`src/rtl/alu_arbiter.sv`:
```
// Two-requester valid/ready arbiter around one external combinational ALU.
// Round-robin between requesters; define ALU_ARB_FIXED_PRIO_EN to give requester 0 fixed priority.
module alu_arbiter #(
  parameter int unsigned DATA_W = 32,
  parameter int unsigned OP_W   = 4
) (
  input  logic              clk_i,
  input  logic              rst_ni,
  input  logic              req0_valid_i,
  output logic              req0_ready_o,
  input  logic [DATA_W-1:0] req0_op1_i,
  input  logic [DATA_W-1:0] req0_op2_i,
  input  logic [OP_W-1:0]   req0_alu_op_i,
  input  logic              req0_set_z_i,
  input  logic              req1_valid_i,
  output logic              req1_ready_o,
  input  logic [DATA_W-1:0] req1_op1_i,
  input  logic [DATA_W-1:0] req1_op2_i,
  input  logic [OP_W-1:0]   req1_alu_op_i,
  input  logic              req1_set_z_i,
  output logic [DATA_W-1:0] alu_op1_o,
  output logic [DATA_W-1:0] alu_op2_o,
  output logic [OP_W-1:0]   alu_opcode_o,
  input  logic [DATA_W-1:0] alu_result_i,
  input  logic              alu_zero_i,
  output logic              resp_valid_o,
  input  logic              resp_ready_i,
  output logic              resp_id_o,
  output logic [DATA_W-1:0] resp_result_o,
  output logic              resp_zero_o,
  output logic              z_flag_o,
  output logic              busy_o
);

  typedef enum logic [1:0] {StIdle, StExec, StResp} state_e;

  state_e              state_q;
  logic [DATA_W-1:0]   op1_q, op2_q, resp_result_q;
  logic [OP_W-1:0]     opc_q;
  logic                set_z_q, z_q;
  logic                resp_valid_q, resp_id_q, resp_zero_q;
  logic                gnt1, hs;
`ifndef ALU_ARB_FIXED_PRIO_EN
  logic                rr_q;
`endif

  // gnt1 selects requester 1; otherwise requester 0 owns the grant when it is valid.
  always_comb begin
    gnt1 = 1'b0;
`ifdef ALU_ARB_FIXED_PRIO_EN
    gnt1 = req1_valid_i & ~req0_valid_i;
`else
    gnt1 = req1_valid_i & (~req0_valid_i | rr_q);
`endif
    req0_ready_o = (state_q == StIdle) & req0_valid_i & ~gnt1;
    req1_ready_o = (state_q == StIdle) & gnt1;
    hs           = req0_ready_o | req1_ready_o;
  end

  always_ff @(posedge clk_i or negedge rst_ni) begin
    if (!rst_ni) begin
      state_q       <= StIdle;
      op1_q         <= '0;
      op2_q         <= '0;
      opc_q         <= '0;
      set_z_q       <= 1'b0;
      z_q           <= 1'b0;
      resp_valid_q  <= 1'b0;
      resp_id_q     <= 1'b0;
      resp_result_q <= '0;
      resp_zero_q   <= 1'b0;
`ifndef ALU_ARB_FIXED_PRIO_EN
      rr_q          <= 1'b0;
`endif
    end else begin
      unique case (state_q)
        StIdle: begin
          if (hs) begin
            op1_q     <= gnt1 ? req1_op1_i    : req0_op1_i;
            op2_q     <= gnt1 ? req1_op2_i    : req0_op2_i;
            opc_q     <= gnt1 ? req1_alu_op_i : req0_alu_op_i;
            set_z_q   <= gnt1 ? req1_set_z_i  : req0_set_z_i;
            resp_id_q <= gnt1;
`ifndef ALU_ARB_FIXED_PRIO_EN
            rr_q      <= ~gnt1;
`endif
            state_q   <= StExec;
          end
        end
        StExec: begin
          resp_result_q <= alu_result_i;
          resp_zero_q   <= alu_zero_i;
          resp_valid_q  <= 1'b1;
          if (set_z_q) z_q <= alu_zero_i;
          state_q       <= StResp;
        end
        StResp: begin
          if (resp_ready_i) begin
            resp_valid_q <= 1'b0;
            state_q      <= StIdle;
          end
        end
        default: state_q <= StIdle;
      endcase
    end
  end

  assign alu_op1_o     = op1_q;
  assign alu_op2_o     = op2_q;
  assign alu_opcode_o  = opc_q;
  assign resp_valid_o  = resp_valid_q;
  assign resp_id_o     = resp_id_q;
  assign resp_result_o = resp_result_q;
  assign resp_zero_o   = resp_zero_q;
  assign z_flag_o      = z_q;
  assign busy_o        = (state_q != StIdle);

endmodule

```
`config.mk`:
```
export PLATFORM = asap7
export DESIGN_NAME = alu_arbiter
export DESIGN_NICKNAME = d
export VERILOG_FILES = /design/src/rtl/alu_arbiter.sv
export SDC_FILE = /design/constraint.sdc
export NUM_CORES = 1
export LEC_CHECK = 0
export BUFFER_PORTS_ARGS = -buffer_cell BUFx2_ASAP7_75t_R
export CAP_MARGIN = 5
export CELL_PAD_IN_SITES_DETAIL_PLACEMENT = 1
export CELL_PAD_IN_SITES_GLOBAL_PLACEMENT = 1
export CORE_AREA = 1 1 15.5 15.7
export CORNER = TC
export CTS_CLUSTER_DIAMETER = 25
export DETAILED_ROUTE_END_ITERATION = 8
export DIE_AREA = 0 0 16.5 16.7
export PLACE_DENSITY_LB_ADDON = 0.1
export SETUP_SLACK_MARGIN = 40.0
export SLEW_MARGIN = 25
export SYNTH_ARGS = -nofsm -noshare
export SYNTH_HDL_FRONTEND = slang
export SYNTH_SLANG_ARGS = --single-unit
```
`constraint.sdc`:
```
# times in ps, capacitances in fF
create_clock -name clk_i -period 290 [get_ports clk_i]
set_clock_uncertainty 20 [all_clocks]
set_input_delay 58 -clock clk_i [delete_from_list [all_inputs] [get_ports clk_i]]
set_output_delay 58 -clock clk_i [all_outputs]
set_load 10 [all_outputs]
```
==> impl_metrics.yaml, run 1 <==
power_and_ir_drop:
  power_density_mw_per_mm2: 29580
  pwr-share-comb_pct: 73.0
  switching_power_mw: 1.974
  irDropWorstVdd_v: 0.008164
  power.static_leakage_nw: 115.9
  power_frac_seq_pct: 21.0
  clock_power_share_pct: 6.0
  p_int_mw: 2.243
  power.share.switching_pct: 46.80
setup_path:
  required_ps: 212
  timing.setup.critical_path_class: "reg -> out"
  critical_path_max_stage_delay_ps: 68
  path_depth: 3
  crit_path_buffers_inverters: 1
  worstPathMaxFanout: 3
  endpoint_kind: "primary output"
  crit_arrival_ps: 236
  worst_path_max_delay_cell: "DFFASRHQNx1_ASAP7_75t_R"
  reg2regPathDepth: 7
  cp-start-kind: "flop"
  crit_family: "flip-flops"
  worstPathCellList: "AND2x4 > OA211x2 > BUFx6f"
cts:
  cts.path.max_buffers: 2
  cts_num_sinks: 108
  clock_tree.root_cell: "BUFx4_ASAP7_75t_R"
  clock_tree.htree_level_count: 3
  clock_latency_ps: 66
  tritoncts: "built"
  clk_pin_slew_ps: 32
  number_of_buffers_inserted_during_clock_tree_synthesis: 9
layout:
  insertedDiodeCount: 0
  instances_no_fill: 1278
  post_route_cells_drive_above_1_share_pct: 62.91
  fillerInstances: 1641
  flow.area_growth_from_synthesis_pct: 86.71
  nNetsFinal: 1341
  final_design_area_no_fill_um2: 142.6
floorplanning:
  full_die_area_um2: 275.6
  initial_core_util_pct: 36.19
  rows: 54
  fp.coreArea_um2: 211.0
  die_height_um: 16.70
  die_w_um: 16.50
  design.portCount: 283
status:
  run_status: "finished, violations left"
  violations: "negative setup slack"
global_route:
  vias_in_the_first_global_route: 8061
  pin_count_of_the_biggest_net_entering_global_routing: 56
  total_grt_overflow: 0
  grt_usage_pct: 13.22
  grt_first_pass_wirelength_um: 4511
placed_design:
  placement.io_buffers: 282
  gp_congestion: 0.5534
  pre_cts_slack_ps: 27.87
  place_hpwl_um: 1716
  place_area_um2: 103.2
  placed_cells: 980
synth:
  netlist_top_cells_count: "DFFASRHQNx1_ASAP7_75t_R (108), INVx1_ASAP7_75t_R (107), AO221x1_ASAP7_75t_R (54), NOR2x1_ASAP7_75t_R (54), AO21x1_ASAP7_75t_R (35)"
  post_synth_inst_count: 506
  yosys.area_share.xor_xnor_pct: 0
  synth_adder_area_share_pct: 0
  dominantRegCellSynth: "DFFASRHQNx1_ASAP7_75t_R"
  yosysUniqueCellTypes: 25
  synth.top_cell.area_share_pct: 53.61
  synth-simple-area-share_pct: 13.02
  sequential_area_share_after_synthesis_pct: 53.61
  combinational_family_with_the_most_area_after_synthesis: "compound AO/OA/AOI/OAI gates"
  yosysTopAreaCell: "DFFASRHQNx1_ASAP7_75t_R"
  share_of_the_synthesized_area_in_compound_gates_ao_oa_aoi_oai_pct: 22.09
  post_synth_instance_area_um2: 76.37
  syn_area_per_cell_um2: 0.1509
  yosys_warnings: 1
  postSynth.asyncResetShare_pct: 100.0
  synth_seq_cells: 108
  post_synth_main_area_contributors: "DFFASRHQNx1_ASAP7_75t_R (54%), AO221x1_ASAP7_75t_R (10%), NOR2x1_ASAP7_75t_R (6.2%), INVx1_ASAP7_75t_R (6.1%), AO21x1_ASAP7_75t_R (4.0%)"
  post-synth-top-count-cell: "DFFASRHQNx1_ASAP7_75t_R"
hold_path:
  min_path_type: "in -> reg"
  timing.hold.worst_path_depth: 3
timing:
  rsz_0062_raised_after_global_routing: "true"
  finalHoldViolations: 0
  worst_pin_slew_ps: 110.1
  final_min_period_over_clock_period_pct: 108.4
  finalWorstPathRequiredPeriod_ps: 314.5
  slew_headroom_pct: 65.59
  achievable-frequency_mhz: 3180
  fin_ws_ps: -24.49
  setup_viol_count_final: 2
  final-max-slew-violation-count: 0
routing:
  avgRoutedWirePerCell_um: 2.628
  vias_per_cell: 6.527
  drt_iter0_markers: 225
  remaining_design_rule_violation_count: 0
  antenna_violating_nets_post_route: 0
  detailroute.via_count: 8342
  routed_wl_um: 3359
  dr.pass1.iters: 4
job:
  cap_violations: 0
-- state kept, by name (all words and copies together), names as in the netlist --
signal and flops:
alu_op1_o 32, alu_op2_o 32, resp_result_o 32, alu_opcode_o 4, state_q 2, resp_id_o 1
resp_valid_o 1, resp_zero_o 1, rr_q 1, set_z_q 1, z_flag_o 1
-- worst register-to-register path: stages, from the launching register on --
cell and delay (ps):
DFFASRHQNx1_ASAP7_75t_R 68, BUFx3_ASAP7_75t_R 26, OA211x2_ASAP7_75t_R 45, BUFx6f_ASAP7_75t_R 28, BUFx6f_ASAP7_75t_R 22, BUFx12f_ASAP7_75t_R 20
NOR2x2_ASAP7_75t_R 11, AO221x1_ASAP7_75t_R 22
-- layer usage --
metal	GRT usage, %	routed length (um)
M6	0	0
M4	3.911	379
M7	0	0
M5	5.081	204
M2	26.50	1038
M3	28.82	1737
-- power by group through the flow --
stage          registers (mW)  logic [mW]  clock network, mW
3_3_place_gp            0.881        1.90                  0
4_1_cts                 0.868        2.85              0.254
6_report                0.885        3.08              0.255
5_1_grt                 0.893        3.14              0.266
3_5_place_dp            0.885        1.92                  0
2_1_floorplan           0.870        1.59                  0
-- repair_timing --
item / CTS / global route
resized for setup: 448 / 34
endpoints found under the setup margin: 209 / 210
hold buffers: 143 / 3
pin swaps: 19 / 40
hold endpoints to repair: 97 / 9
setup buffers: 76 / 45
cloned: 12 / 3
-- through the flow --
step	power, mW	setup TNS [ps]	utilization [%]	hold slack, ps
3_5_place_dp	2.802	0	48.89	38.56
6_report	4.217	-38.19	67.58	4.483
2_1_floorplan	2.462	0	-	16.84
5_1_grt	4.304	-55.48	67.58	0.4798
3_3_place_gp	2.785	0	48.89	38.25
4_1_cts	3.971	-41.49	65.10	0.3638
-- layout make-up --
| class | instances | area, um^2 | area share, % |
|---|---|---|---|
| sequential | 108 | 40.94 | 28.71 |
| inverter | 109 | 5.584 | 3.916 |
| clock buffer | 14 | 1.648 | 1.155 |
| multi-input combinational | 250 | 30.15 | 21.15 |
| clock inverter | 2 | 0.1750 | 0.1227 |
| tie | 108 | 4.724 | 3.313 |
| timing repair buffer | 579 | 56.22 | 39.43 |
| tap | 108 | 3.149 | 2.209 |
-- cells in the final DEF, fill, tap and decap left out, types with 2 or more instances in the layout --
cell and instances:
AND3x1_ASAP7_75t_R 34, AO21x1_ASAP7_75t_R 35, AO221x1_ASAP7_75t_R 54, AOI21x1_ASAP7_75t_R 2, BUFx10_ASAP7_75t_R 3, BUFx12f_ASAP7_75t_R 14
BUFx16f_ASAP7_75t_R 2, BUFx2_ASAP7_75t_R 322, BUFx3_ASAP7_75t_R 117, BUFx4_ASAP7_75t_R 9, BUFx4f_ASAP7_75t_R 3, BUFx6f_ASAP7_75t_R 122
DFFASRHQNx1_ASAP7_75t_R 108, INVx1_ASAP7_75t_R 58, INVx2_ASAP7_75t_R 49, INVx3_ASAP7_75t_R 2, NAND2x1_ASAP7_75t_R 17, NOR2x2_ASAP7_75t_R 54
OA211x2_ASAP7_75t_R 2, OA21x2_ASAP7_75t_R 15, OA22x2_ASAP7_75t_R 15, OAI21x1_ASAP7_75t_R 15, OR3x1_ASAP7_75t_R 2, TIEHIx1_ASAP7_75t_R 108
-- worst paths after layout --
path,endpoint,slack [ps],from
setup / recovery,req0_ready_o,-24,state_q[1]
hold / removal,alu_op1_o[14],4,req0_op1_i[14]
setup reg to reg,alu_op2_o[5],12,state_q[1]
hold reg to reg,resp_result_o[4],51,resp_result_o[4]
max in group asynchronous,resp_valid_o,185,rst_ni
min in group asynchronous,alu_opcode_o[2],16,rst_ni
-- logic make-up after synthesis --
family,after synthesis
DFF,108
and+or+nand+nor,112
other,1
buffers and inverters,147
AOI/OAI and AO/OA,138
Note: power is estimated with default switching activity, not from simulation.
==> inputs of run 2 (changes only) <==
--- a/config.mk
+++ b/config.mk
@@ -16,6 +16,7 @@
 export DIE_AREA = 0 0 16.5 16.7
 export PLACE_DENSITY_LB_ADDON = 0.1
 export SETUP_SLACK_MARGIN = 40.0
+export SKIP_CTS_REPAIR_TIMING = 1
 export SLEW_MARGIN = 25
 export SYNTH_ARGS = -nofsm -noshare
 export SYNTH_HDL_FRONTEND = slang
==> run 2 against run 1 <==
Against the previous run: the run still ends with negative setup slack unresolved; core utilization fell by 2.6 points; sequential share of layout area rose by 1.2 points; combinational power fell by 8.4%; critical endpoint unchanged.
==> impl_metrics.yaml, run 2 (synthesized netlist as in run 1, its figures left out) <==
status:
  run_status: "finished, violations left"
  violations: "negative setup slack"
layout:
  most_frequent_standard_cell_in_the_layout_excluding_fill_and_tap_cells: "BUFx2_ASAP7_75t_R"
  insertedDiodeCount: 0
  final_design_area_no_fill_um2: 137.0
  nNetsFinal: 1285
  post_route_cells_drive_above_1_share_pct: 59.16
  layout_common_cells: "BUFx2_ASAP7_75t_R (322), BUFx6f_ASAP7_75t_R (110), DFFASRHQNx1_ASAP7_75t_R (108), TIEHIx1_ASAP7_75t_R (108), BUFx3_ASAP7_75t_R (65)"
  flow.area_growth_from_synthesis_pct: 79.42
timing:
  worst_pin_slew_ps: 107.8
  finalHoldViolations: 0
  setup_viol_count_final: 2
  rsz_0062_raised_after_global_routing: "true"
  fin_ws_ps: -25.50
  whs_ps: 5.429
  finalWorstPathRequiredPeriod_ps: 315.5
  final-max-slew-violation-count: 0
  slew_headroom_pct: 66.32
  final_min_period_over_clock_period_pct: 108.8
  totalNegativeSetupSlack_ps: -32.87
  achievable-frequency_mhz: 3170
job:
  cap_violations: 0
cts:
  clock_tree.htree_level_count: 3
  clk_pin_slew_ps: 29
  clock_tree.root_cell: "BUFx4_ASAP7_75t_R"
  cts.path.max_buffers: 2
  cts_num_sinks: 108
  number_of_buffers_inserted_during_clock_tree_synthesis: 9
  tritoncts: "built"
  clock_latency_ps: 66
setup_path:
  crit_family: "flip-flops"
  worstPathMaxFanout: 3
  worstPathCellList: "AND2x4 > OA211x2 > BUFx6f"
  crit_arrival_ps: 238
  worst_path_max_delay_cell: "DFFASRHQNx1_ASAP7_75t_R"
  cp-start-kind: "flop"
  crit_path_buffers_inverters: 1
  timing.setup.critical_path_class: "reg -> out"
  endpoint_kind: "primary output"
  critical_path_max_stage_delay_ps: 71
  required_ps: 212
routing:
  dr.pass1.iters: 4
  antenna_violating_nets_post_route: 0
  detailroute.via_count: 7825
  routed_wl_um: 3037
  remaining_design_rule_violation_count: 0
  vias_per_cell: 6.403
  avgRoutedWirePerCell_um: 2.485
  drt_iter0_markers: 252
global_route:
  grt_usage_pct: 9.497
  vias_in_the_first_global_route: 6395
  grt_first_pass_wirelength_um: 3317
  total_grt_overflow: 0
  pin_count_of_the_biggest_net_entering_global_routing: 56
power_and_ir_drop:
  power.static_leakage_nw: 110.4
  finalPower_mw: 3.963
  irDropWorstVdd_v: 0.006883
  power_density_mw_per_mm2: 28920
floorplanning:
  design.portCount: 283
  full_die_area_um2: 275.6
  die_w_um: 16.50
  initial_core_util_pct: 36.19
  rows: 54
  die_height_um: 16.70
  fp.coreArea_um2: 211.0
placed_design:
  place_area_um2: 103.2
  gp_congestion: 0.5534
  placement.io_buffers: 282
  place_hpwl_um: 1716
hold_path:
  min_path_type: "in -> reg"
run 2: cell type report:
cell class | count | area (um^2)
inverter | 109 | 5.526
sequential | 108 | 40.94
tie | 108 | 4.724
timing repair buffer | 523 | 51.64
fill | 1620 | 73.98
multi-input combinational | 250 | 29.22
clock buffer | 14 | 1.648
tap | 108 | 3.149
clock inverter | 2 | 0.1750
run 2: metrics by stage:
step | setup WS (ps) | util (%) | instances
finish | -25.50 | 64.94 | 1222
CTS | -42.92 | 49.75 | 996
global placement | 31.30 | 48.89 | 980
floorplan | 30.29 | - | 613
detailed placement | 27.87 | 48.89 | 980
global route | -33.47 | 64.94 | 1222
run 2: worst register-to-register path: cells and delay by family (launching register included):
kind	cells	stage delay (ps)
AO/OA/AOI/OAI	2	72
AND/OR/NAND/NOR	1	13
flip-flops	1	69
buffers and inverters	4	95
run 2: final timing paths:
check	start	end	slack, ps	cells after the start
max in group asynchronous	rst_ni	resp_result_o[20]	184	4
min in group asynchronous	rst_ni	alu_op2_o[7]	20	4
max reg2reg	state_q[0]	alu_op2_o[25]	4	7
min	req0_op1_i[19]	alu_op1_o[19]	5	3
min reg2reg	rr_q	rr_q	43	1
max	state_q[1]	req0_ready_o	-25	3
run 2: metal layers:
metal | global-route usage [%] | routed length [um] | vias up
M1 | - | - | 2772
M2 | 20.55 | 969 | 4250
M3 | 18.06 | 1550 | 618
M4 | 3.564 | 330 | 179
M5 | 4.846 | 182 | 4
M6 | 0 | 0 | 2
M7 | 0 | 4 | -
run 2: power breakdown:
group          leakage, nW  total (mW)  internal, mW  switching (mW)
Combinational         89.4        2.82          1.23            1.59
Sequential            18.7       0.892         0.753           0.139
Clock                 2.27       0.251         0.107           0.144
Total                  110        3.96          2.09            1.88
==> inputs of run 3 (changes only) <==
--- a/config.mk
+++ b/config.mk
@@ -11,6 +11,7 @@
 export CELL_PAD_IN_SITES_GLOBAL_PLACEMENT = 1
 export CORE_AREA = 1 1 15.5 15.7
 export CORNER = TC
+export CTS_BUF_LIST = BUFx16f_ASAP7_75t_R
 export CTS_CLUSTER_DIAMETER = 25
 export DETAILED_ROUTE_END_ITERATION = 8
 export DIE_AREA = 0 0 16.5 16.7
==> run 3 against run 2 <==
Against the previous run: the flow still finishes with violations (negative setup slack); critical path depth is the same; first-iteration DRC count shrank 7.1%; sequential share of layout area grew 4.7 points; sequential cell count is the same; non-clock buffer count shrank 187; wire length shrank 20%; critical path type unchanged; largest cell class is now flip-flops and latches.
==> impl_metrics.yaml, run 3 (synthesized netlist as in run 1, its figures left out) <==
power_and_ir_drop:
  p_int_mw: 1.873
  pwr-share-comb_pct: 64.5
  power.share.switching_pct: 48.77
  switching_power_mw: 1.783
  power.static_leakage_nw: 85.89
  irDropWorstVdd_v: 0.006273
  clock_power_share_pct: 10.6
  finalPower_mw: 3.656
  power_frac_seq_pct: 24.8
  power_density_mw_per_mm2: 30870
timing:
  fin_ws_ps: -2.571
  final-max-slew-violation-count: 0
  finalWorstPathRequiredPeriod_ps: 292.6
  finalHoldViolations: 0
  totalNegativeSetupSlack_ps: -2.571
  final_min_period_over_clock_period_pct: 100.9
  setup_viol_count_final: 1
  slew_headroom_pct: 62.42
  worst_pin_slew_ps: 120.3
  rsz_0062_raised_after_global_routing: "true"
  achievable-frequency_mhz: 3418
floorplanning:
  die_height_um: 16.70
  die_w_um: 16.50
  rows: 54
  fp.coreArea_um2: 211.0
  initial_core_util_pct: 36.19
  full_die_area_um2: 275.6
  design.portCount: 283
cts:
  clock_tree.htree_level_count: 3
  clock_latency_ps: 48
  tritoncts: "built"
  number_of_buffers_inserted_during_clock_tree_synthesis: 9
  cts.path.max_buffers: 2
  clk_pin_slew_ps: 14
  clock_tree.root_cell: "BUFx16f_ASAP7_75t_R"
  cts_num_sinks: 108
status:
  run_status: "finished, violations left"
  violations: "negative setup slack"
placed_design:
  pre_cts_slack_ps: 27.87
  gp_congestion: 0.5534
  place_area_um2: 103.2
  placement.io_buffers: 282
  place_hpwl_um: 1716
  placed_cells: 980
global_route:
  grt.m2_usage_pct: 20.60
  vias_in_the_first_global_route: 6417
  m4_usage_pct: 3.752
  grt_usage_pct: 9.586
  pin_count_of_the_biggest_net_entering_global_routing: 56
  globalRoutem3Util_pct: 18.08
  top_usage_layer: "M2"
  grt_first_pass_wirelength_um: 3333
  total_grt_overflow: 0
routing:
  route.m4.wl_um: 285
  drt_iter0_markers: 234
  drt-m2-wl_um: 842
  avgRoutedWirePerCell_um: 2.342
  routed_wl_um: 2424
  antenna_violating_nets_post_route: 0
  vias_per_cell: 6.437
  detailroute.via_count: 6662
  dr.pass1.iters: 6
  m3_wirelength_um: 1114
  remaining_design_rule_violation_count: 0
layout:
  most_frequent_standard_cell_in_the_layout_excluding_fill_and_tap_cells: "BUFx2_ASAP7_75t_R"
  flow.area_growth_from_synthesis_pct: 55.08
  insertedDiodeCount: 0
  instances_no_fill: 1035
  fillerInstances: 1516
  nNetsFinal: 1098
  post_route_cells_drive_above_1_share_pct: 47.57
  layout_common_cells: "BUFx2_ASAP7_75t_R (233), INVx1_ASAP7_75t_R (108), DFFASRHQNx1_ASAP7_75t_R (108), TIEHIx1_ASAP7_75t_R (108), AO221x1_ASAP7_75t_R (54)"
  final_design_area_no_fill_um2: 118.4
setup_path:
  cp-start-kind: "flop"
  endpoint_kind: "primary output"
  required_ps: 212
  worstPathMaxFanout: 3
  crit_arrival_ps: 215
  reg2reg_from: "state_q[0]"
  timing.setup.critical_path_class: "reg -> out"
  worst_setup_path_startpoint: "state_q[1]"
hold_path:
  min_from: "req1_op1_i[28]"
  min_path_type: "in -> reg"
job:
  cap_violations: 0
## run 3: changes by cell type in the layout (fill, tap and decap cells not counted)
cell / previous run / this run
BUFx10_ASAP7_75t_R: 5 / 1
BUFx2_ASAP7_75t_R: 322 / 233
BUFx6f_ASAP7_75t_R: 110 / 27
BUFx4f_ASAP7_75t_R: 4 / 3
BUFx8_ASAP7_75t_R: 3 / 0
NOR2x1_ASAP7_75t_R: 17 / 2
INVx5_ASAP7_75t_R: 1 / 2
BUFx3_ASAP7_75t_R: 65 / 53
INVx2_ASAP7_75t_R: 45 / 3
INVx1_ASAP7_75t_R: 62 / 108
BUFx4_ASAP7_75t_R: 9 / 0
BUFx16f_ASAP7_75t_R: 3 / 12
NOR2x2_ASAP7_75t_R: 37 / 52
## run 3: through the flow
| step | util [%] | hold WS (ps) |
|---|---|---|
| detailed placement | 48.89 | 38.56 |
| floorplan | - | 16.84 |
| global route | 56.13 | 10.63 |
| finish | 56.13 | 12.70 |
| global placement | 48.89 | 38.25 |
| CTS | 50.46 | -15.78 |
## run 3: routing by layer
layer / up-vias / part of all wire (%)
M6: 0 / 0
M1: 2398 / -
M3: 475 / 46
M7: - / 0
M4: 180 / 12
M5: 2 / 7.5
M2: 3607 / 35
## run 3: power by group through the flow
stage | Sequential [mW] | Clock, mW | Combinational (mW)
detailed placement | 0.885 | 0 | 1.92
global placement | 0.881 | 0 | 1.90
floorplan | 0.870 | 0 | 1.59
finish | 0.907 | 0.389 | 2.36
global route | 0.920 | 0.405 | 2.43
CTS | 0.877 | 0.392 | 1.92
## run 3: path summary, 6_finish.rpt
path,endpoint,slack (ps),cells after the start
min in group asynchronous,alu_op2_o[10],17,3
setup / recovery,req0_ready_o,-3,3
hold reg to reg,resp_valid_o,40,1
setup reg to reg,alu_op1_o[1],7,7
max in group asynchronous,resp_result_o[20],147,4
hold / removal,alu_op1_o[28],13,2
## run 3: layout make-up
cell class | instances | area [um^2] | share of cell area, %
Sequential cell | 108 | 40.94 | 34.57
Timing Repair Buffer | 336 | 31.27 | 26.41
Multi-Input combinational cell | 250 | 30.09 | 25.41
Inverter | 109 | 4.928 | 4.161
Tie cell | 108 | 4.724 | 3.989
Tap cell | 108 | 3.149 | 2.659
Clock buffer | 9 | 2.887 | 2.438
Clock inverter | 7 | 0.4374 | 0.3693
## run 3: critical path: stages (launching register included)
cell and delay, ps:
DFFASRHQNx1_ASAP7_75t_R 66, AND2x4_ASAP7_75t_R 30, OA211x2_ASAP7_75t_R 42, BUFx6f_ASAP7_75t_R 26
